--- src/rtl/tdm_demux2.sv ---
// Two-channel bit-serial TDM receiver: rebuilds one parallel word per channel after each frame sync.
// Optional even-parity bit per slot when TDM_PARITY_EN is defined.
module tdm_demux2 #(
    parameter int WIDTH = 4
) (
    input  logic             clk,
    input  logic             rst_n,
    input  logic             din,
    input  logic             den,
    input  logic             sync,
    output logic [WIDTH-1:0] o0,
    output logic [WIDTH-1:0] o1,
    output logic             v0,
    output logic             v1,
    output logic             ferr,
    output logic             perr
);

`ifdef TDM_PARITY_EN
    localparam int SLOT = WIDTH + 1;
`else
    localparam int SLOT = WIDTH;
`endif
    localparam int CW = $clog2(SLOT + 1);
    localparam logic [CW-1:0] LAST = CW'(SLOT - 1);

    typedef enum logic [1:0] {
        IDLE,
        CH0,
        CH1
    } state_t;

    state_t           r_state;
    state_t           w_stateNext;
    logic [CW-1:0]    r_cnt;
    logic [CW-1:0]    w_cntNext;
    logic [WIDTH-1:0] r_shift;
    logic [WIDTH-1:0] w_shiftNext;
    logic [WIDTH-1:0] w_shiftIn;
    logic [WIDTH-1:0] w_word;
    logic [WIDTH-1:0] r_o0;
    logic [WIDTH-1:0] r_o1;
    logic             r_v0;
    logic             r_v1;
    logic             r_ferr;
    logic             w_load0;
    logic             w_load1;
    logic             w_ferrNext;

    // The shift form keeps every register bit in use even though the MSB falls off.
    assign w_shiftIn = (r_shift << 1) | {{(WIDTH-1){1'b0}}, din};

`ifdef TDM_PARITY_EN
    logic r_par;
    logic w_parNext;
    logic r_perr;
    logic w_perrNext;
    logic w_isData;
    logic w_wordOk;

    // The parity bit is the final bit of a slot and is never shifted into the word.
    assign w_isData = (r_cnt < CW'(WIDTH));
    assign w_word   = r_shift;
    assign w_wordOk = ~(r_par ^ din);
`else
    assign w_word   = w_shiftIn;
`endif

    always_comb begin
        w_stateNext = r_state;
        w_cntNext   = r_cnt;
        w_shiftNext = r_shift;
        w_load0     = 1'b0;
        w_load1     = 1'b0;
        w_ferrNext  = 1'b0;
`ifdef TDM_PARITY_EN
        w_parNext   = r_par;
        w_perrNext  = 1'b0;
`endif
        if (den) begin
            if (sync) begin
                // A sync always starts a new frame; mid-frame it also drops the partial word.
                w_ferrNext  = (r_state != IDLE);
                w_stateNext = CH0;
                w_cntNext   = CW'(1);
                w_shiftNext = {{(WIDTH-1){1'b0}}, din};
`ifdef TDM_PARITY_EN
                w_parNext   = din;
`endif
            end else if (r_state != IDLE) begin
                w_cntNext = r_cnt + CW'(1);
`ifdef TDM_PARITY_EN
                w_parNext = r_par ^ din;
                if (w_isData) begin
                    w_shiftNext = w_shiftIn;
                end
`else
                w_shiftNext = w_shiftIn;
`endif
                if (r_cnt == LAST) begin
                    w_cntNext   = '0;
                    w_shiftNext = '0;
                    w_stateNext = (r_state == CH0) ? CH1 : IDLE;
`ifdef TDM_PARITY_EN
                    w_parNext   = 1'b0;
                    if (w_wordOk) begin
                        w_load0 = (r_state == CH0);
                        w_load1 = (r_state == CH1);
                    end else begin
                        w_perrNext = 1'b1;
                    end
`else
                    w_load0 = (r_state == CH0);
                    w_load1 = (r_state == CH1);
`endif
                end
            end
        end
    end

    always_ff @(posedge clk or negedge rst_n) begin
        if (!rst_n) begin
            r_state <= IDLE;
            r_cnt   <= '0;
            r_shift <= '0;
        end else begin
            r_state <= w_stateNext;
            r_cnt   <= w_cntNext;
            r_shift <= w_shiftNext;
        end
    end

    // Words and strobes are registered together so v0/v1 coincide with the new value.
    always_ff @(posedge clk or negedge rst_n) begin
        if (!rst_n) begin
            r_o0   <= '0;
            r_o1   <= '0;
            r_v0   <= 1'b0;
            r_v1   <= 1'b0;
            r_ferr <= 1'b0;
        end else begin
            if (w_load0) begin
                r_o0 <= w_word;
            end
            if (w_load1) begin
                r_o1 <= w_word;
            end
            r_v0   <= w_load0;
            r_v1   <= w_load1;
            r_ferr <= w_ferrNext;
        end
    end

`ifdef TDM_PARITY_EN
    always_ff @(posedge clk or negedge rst_n) begin
        if (!rst_n) begin
            r_par  <= 1'b0;
            r_perr <= 1'b0;
        end else begin
            r_par  <= w_parNext;
            r_perr <= w_perrNext;
        end
    end

    assign perr = r_perr;
`else
    assign perr = 1'b0;
`endif

    assign o0   = r_o0;
    assign o1   = r_o1;
    assign v0   = r_v0;
    assign v1   = r_v1;
    assign ferr = r_ferr;

endmodule

--- config.mk ---
export PLATFORM = asap7
export DESIGN_NAME = tdm_demux2
export DESIGN_NICKNAME = d
export VERILOG_FILES = /design/src/rtl/tdm_demux2.sv
export SDC_FILE = /design/constraint.sdc
export NUM_CORES = 1
export LEC_CHECK = 0
export CORE_UTILIZATION = 30
export CORNER = BC
export DETAILED_ROUTE_END_ITERATION = 12
export DONT_BUFFER_PORTS = 1
export GPL_TIMING_DRIVEN = 0
export PLACE_DENSITY = 0.46
export SETUP_SLACK_MARGIN = 40.0
export SLEW_MARGIN = 25
export SYNTH_ARGS = -nofsm -noshare
export SYNTH_HDL_FRONTEND = slang
export SYNTH_SLANG_ARGS = --single-unit
--- constraint.sdc ---
# times in ps, capacitances in fF
create_clock -name clk -period 210 [get_ports clk]
set_clock_uncertainty 20 [all_clocks]
set_input_delay 42 -clock clk [delete_from_list [all_inputs] [get_ports clk]]
set_output_delay 42 -clock clk [all_outputs]
set_load 2 [all_outputs]
==> summary.md, run 1 <==
| Metric | Value |
|---|---|
| Max incr delay on CP | 55 ps |
| Final period util | 0.818 |
| Die X | 8.64 microns |
| Layout cell share with drive strength beyond 1 | 0.244 |
| # DRC | 0 |
| CP Buf/Inv Count | 1 |
| Crit path DAT | 174 ps |
| Clk Latency, worst-skew pair | 34 ps |
| Register bit total from synthesis | 19 |
| CTS buffer count | 3 |
| Post-DP HPWL | 160 microns |
| Core region area | 42.7 sq um |
| Seq/Total Area, Yosys | 0.545 |
| M4 usage | 0.0120 |
| Via count | 826 |
| # IOs | 17 |
| Synth area leader | DFFASRHQNx1 |
| Final Max Tran Viols | 0 |
| Power after layout | 0.465 mW |
| Achievable Freq | 5820 MHz |
| Slew HR | 0.811 |
| Cell variety after synth | 24 |
| IO Port Bufs | 0 |
| First-pass GRT wire length | 353 microns |
| HP Class | input port to flop |
| Status | finished, final reports clean |
| WL final | 214 microns |
| Via/cell ratio | 4.95 |
| PwrDens | 28100 mW/mm^2 |
| Worst-Margin Slew | 60.6 ps |
| Clock sink total | 19 |
| Setup_tns | 0 ps |
| Crit. End Element | flop |
| DR iter-0 viols | 28 |
| Worst path top cell family by delay | simple AND/OR/NAND/NOR gates |
| Post-Route Utilization | 0.387 |
| WS Path Type | flop to flop |
| Gate Count Post-Synth | 89 |
| Top cells by area, synth | DFFASRHQNx1 (54%), AND3x1 (6.0%), INVx1 (5.6%) |
| VDD IR max | 4.09 mV |
| P_leak | 7.20 nW |
| Routed Antenna Nets | 0 |
| Avg Cell Area, Syn | 0.149 sq um |
| # rows | 24 |
| Root Driver | BUFx2 |
| N_diodes | 0 |
| Starting Density | 0.310 |
| GRT Resource Usage Total | 0.0380 |
| DR WL/cell | 1.28 microns |
| CTS tree | done |
| Yosys Warn Count | 1 |
| Largest net degree at the start of global routing | 20 |
| Final nets | 125 |
| Filler cell count | 234 |
| Slowest CP cell | DFFASRHQNx1 |
| Grt ovf | 0 |
| Top-area cell type share of the netlist area | 0.545 |
| Area added between synthesis and finish | 24.8% |
| Commonest cells after routing, fill and taps aside | DFFASRHQNx1 (19), TIEHIx1 (19), INVx1 (17), AND3x1 (9), BUFx2 (8) |
| MaxCap Viol Count | 0 |
| Grt M3 use | 0.0726 |
| Min Tclk post-route | 172 ps |
| CP startpoint kind | flop |
| Clock Tree Buf Depth | 2 |
| Cell Chain, Critical Path | NOR2x2 -> AND4x1 -> BUFx6f -> AND3x1 -> AO21x2 |
| Die Area | 74.6 sq um |
| M2 GRT Util | 0.0788 |
| Clock-pin slew on the worst setup and hold paths | 23 ps |
| Final setup margin | 38.2 ps |
| RSZ-0062 raised after global routing | yes |
| Vias in the first global route | 759 |
| Die Height | 8.64 microns |
| Cell area after synthesis | 13.2 sq um |
| WP data required | 212 ps |
| Detailed Routing Iterations Pass 1 | 2 |
| Largest fanout on the critical path | 10 |
| Placement Setup Slack | 30.3 ps |
| H-tree Lvls | 1 |
| Hold Violations, Final | 0 |
| Routability Congestion | 0.476 |
| Grt peak-use layer | M2 |
| Final setup viols | 0 |
-- worst paths after layout --
kind	startpoint	to	slack [ps]	cells past startpoint
max	r_cnt[1]	o0[0]	38	5
min	den	ferr	2	2
max reg2reg	r_cnt[1]	o0[0]	38	5
min reg2reg	o1[3]	o1[3]	20	1
max in group asynchronous	rst_n	v1	152	2
min in group asynchronous	rst_n	v0	3	2
-- cell usage after synthesis --
library cell,instances
BUFx2,1
OAI22x1,1
OR3x1,2
AND3x1,9
BUFx6f,2
AO32x1,1
TIEHIx1,1
NAND2x1,3
AND2x2,2
DFFASRHQNx1,19
OAI21x1,3
OA21x2,4
NAND2x2,2
INVx4,1
AO21x1,6
AO21x2,2
NOR2x1,3
INVx1,17
AND4x1,1
AOI21x1,5
BUFx3,1
OA211x2,1
TIELOx1,1
NOR2x2,1
-- logic make-up (layout without fill, tap and decap cells) --
logic type / count (synthesis) / after routing / share of synthesized area
AOI/OAI and AO/OA: 23 / 23 / 0.185
and+or+nand+nor: 23 / 23 / 0.166
buffers and inverters: 22 / 34 / 0.0970
DFF: 19 / 19 / 0.545
other: 2 / 20 / 0.00662
-- flip-flops by register name (all words and copies together), names as in the netlist --
name,flops
o0,4
o1,4
r_cnt,3
r_shift,3
r_state,2
ferr,1
v0,1
v1,1
-- stage by stage --
step / cells / hold slack (ps) / cell area, sq um
6_report: 167 / 1.78 / 16.5
5_1_grt: 167 / 0.0873 / 16.5
4_1_cts: 167 / 0.498 / 16.5
3_5_place_dp: 155 / 5.64 / 15.4
3_3_place_gp: 155 / 5.67 / 15.4
2_1_floorplan: 107 / 5.10 / 14.0
-- what timing repair did --
action	4_1_cts	5_1_grt
pin swaps	1	0
hold endpoints to repair	23	0
hold buffers	4	0
resized for setup	0	0
endpoints found under the setup margin	11	8
setup buffers	4	0
-- power breakdown --
part	switching [mW]	internal [mW]
clock	0.0432	0.0515
combinational	0.0950	0.0734
sequential	0.0297	0.172
total	0.168	0.297
-- per-layer routing --
metal | wire length [microns] | up-vias
M5 | 14 | 0
M2 | 87 | 460
M4 | 11 | 15
M7 | 0 | -
M3 | 101 | 29
M1 | - | 322
M6 | 0 | 0
-- area by class of cell --
class	instances	area, sq um	area share
plain buffers	4	0.452	0.0274
clock buffers	4	0.452	0.0274
inverters	18	0.831	0.0504
multi-input cells	46	4.65	0.282
flip-flops and latches	19	7.20	0.436
well taps	48	1.40	0.0848
tie cells	20	0.875	0.0530
repair buffers	8	0.642	0.0389
No activity file was read; power rests on OpenSTA's default activity.
==> run 2, diff against run 1 <==
ABC_AREA = 1   (was unset)
clock period = 176 ps   (was 210 ps; I/O delays follow)
==> run 2 against run 1 <==
  * Synthesized area rose by 30%
  * Register-to-register slack got worse by 29 ps
  * Via count rose by 18%
  * Clock-buffer cell count did not move
  * Sequential power barely moved
  * Global-route usage rose by 0.34 points
  * Sequential cell count did not move
  * Worst hold slack improved by 3.9 ps
  * Setup slack got worse by 29 ps
  * Fmax rose by 3.3%
  * Critical path type unchanged
  * Largest power group is now combinational logic
==> summary.md, run 2 <==
| Metric | Value |
|---|---|
| Largest fanout on the critical path | 6 |
| Min Tclk post-route | 166 ps |
| WS Path Type | flop to flop |
| Cell area after synthesis | 17.1 sq um |
| CP Buf/Inv Count | 1 |
| # rows | 27 |
| CTS tree | done |
| Cell Chain, Critical Path | INVx2 -> NAND3x2 -> NOR3x1 -> NOR2x2 |
| Via/cell ratio | 4.88 |
| Placed Area | 19.6 sq um |
| Gate Count Post-Synth | 107 |
| Final setup margin | 9.73 ps |
| CP startpoint kind | flop |
| First-pass GRT wire length | 466 microns |
| Clock sink total | 19 |
| HP Class | input port to flop |
| Detailed Routing Iterations Pass 1 | 2 |
| PwrDens | 25700 mW/mm^2 |
| DR iter-0 viols | 16 |
| Post-synth top cells | DFFASRHQNx1 (19), NOR2x2 (11), OAI21x1 (11) |
| Clock-pin slew on the worst setup and hold paths | 25 ps |
| Slew HR | 0.805 |
| Top cells by area, synth | DFFASRHQNx1 (42%), NOR2x2 (9.4%), NOR3x1 (7.5%) |
| Clk Latency, worst-skew pair | 34 ps |
| H-tree Lvls | 1 |
| Final non-filler cell total | 200 |
| Routability Congestion | 0.497 |
| Final period util | 0.945 |
| Commonest cells after routing, fill and taps aside | DFFASRHQNx1 (19), TIEHIx1 (19) |
| Dpl cells | 179 |
| RSZ-0062 raised after global routing | yes |
| MaxCap Viol Count | 0 |
| IO Port Bufs | 0 |
| Post-synthesis compound-gate area fraction | 0.148 |
| DR WL/cell | 1.31 microns |
| R2r setup slk | 10 ps |
| Final Max Tran Viols | 0 |
| Grt ovf | 0 |
| Worst-Margin Slew | 62.3 ps |
| N_diodes | 0 |
| Starting Density | 0.313 |
| CTS buffer count | 3 |
| Placement Setup Slack | 0.908 ps |
| Crit. End Element | flop |
| Routed Antenna Nets | 0 |
| Setup_tns | 0 ps |
| Top-area cell type share of the netlist area | 0.420 |
| Fin Hold WS | 5.64 ps |
| P_leak | 9.96 nW |
| Max incr delay on CP | 60 ps |
| Yosys Warn Count | 1 |
| Cell variety after synth | 22 |
| # DRC | 0 |
| Filler cell count | 293 |
| Vias in the first global route | 995 |
| Crit path DAT | 168 ps |
| Adder-Cell Fraction of Synth Area | 0 |
| Largest net degree at the start of global routing | 20 |
| WP data required | 178 ps |
| Largest family of logic cells by synthesized area | simple AND/OR/NAND/NOR gates |
| Die Height | 9.56 microns |
| Asr flop ratio synth | 1.00 |
| Hold Violations, Final | 0 |
| Final setup viols | 0 |
| Achievable Freq | 6010 MHz |
| WL final | 261 microns |
| Area added between synthesis and finish | 26.2% |
| Core region area | 54.7 sq um |
| Synth area leader | DFFASRHQNx1 |
| Simple-gate portion of the synthesized area | 0.311 |
| GRT Resource Usage Total | 0.0414 |
| Slowest CP cell | DFFASRHQNx1 |
| Fin area | 21.6 sq um |
| Root Driver | BUFx2 |
| Die Area | 91.4 sq um |
| Worst path top cell family by delay | flip-flops |
| Layout cell share with drive strength beyond 1 | 0.438 |
| XOR/XNOR share of the synthesized area | 0 |
| Synth Flop Type | DFFASRHQNx1 |
| Register bit total from synthesis | 19 |
| Via count | 976 |
| Status | finished, final reports clean |
| Seq/Total Area, Yosys | 0.420 |
| Avg Cell Area, Syn | 0.160 sq um |
| Final nets | 152 |
| Clock Tree Buf Depth | 2 |
| Die X | 9.56 microns |
| # IOs | 17 |
| VDD IR max | 4.19 mV |
| Post-Route Utilization | 0.395 |
| Power after layout | 0.557 mW |
| Count leader, synth | DFFASRHQNx1 |
| Post-DP HPWL | 198 microns |
## run 2: changes by cell type in the layout (fill, tap and decap cells not counted), moves of 6 or more
cell / previous run / this run
INVx1: 17 / 4
INVx2: 0 / 10
NOR2x2: 1 / 11
AND3x1: 9 / 1
NOR3x1: 0 / 8
OAI21x1: 3 / 11
INVx3: 0 / 7
BUFx3: 5 / 11
## run 2: final timing paths
check                           startpoint        to  depth (start not counted)
worst max register to register  r_state[1]     o1[0]                          4
max in group asynchronous            rst_n  r_cnt[2]                          3
worst min-delay path                  sync      ferr                          3
worst max-delay path            r_state[1]     o1[0]                          4
worst min register to register       o0[1]     o0[1]                          3
min in group asynchronous            rst_n        v1                          3
## run 2: report_power, final
group          internal [mW]  switching, mW
Sequential             0.174         0.0282
Clock                 0.0615         0.0531
Combinational         0.0855          0.154
## run 2: what timing repair did
item,4_1_cts,5_1_grt
hold buffers,7,0
pin swaps,23,5
resized for setup,5,0
setup buffers,8,1
setup endpoints to repair,29,29
endpoints found under the hold margin,26,0
gates cloned,1,0
## run 2: cells by family after synthesis
group	count (synthesis)
buf+inv	27
simple gates	37
flops	19
other cells	2
compound gates	22
## run 2: layout make-up
class	count	area [sq um]	area share
Tie cell	20	0.875	0.0404
Clock buffer	4	0.452	0.0209
Sequential cell	19	7.20	0.333
Buffer	5	0.656	0.0303
Multi-Input combinational cell	59	8.05	0.372
Tap cell	54	1.57	0.0728
Inverter	22	1.39	0.0640
Timing Repair Buffer	17	1.44	0.0667
## run 2: tightest hold or removal path: stages
cell and delay, ps:
BUFx2 13, BUFx12f 14, AND3x1 12
## run 2: layer usage
layer  wire [microns]  part of all wire  vias up  GRT usage
M1                  -                 -      380          -
M2                 96              0.37      548     0.0819
M3                133              0.51       32     0.0860
M4                 17             0.065       16     0.0156
M5                 14             0.054        0     0.0178
M6                  0                 0        0          0
M7                  0                 0        -          0
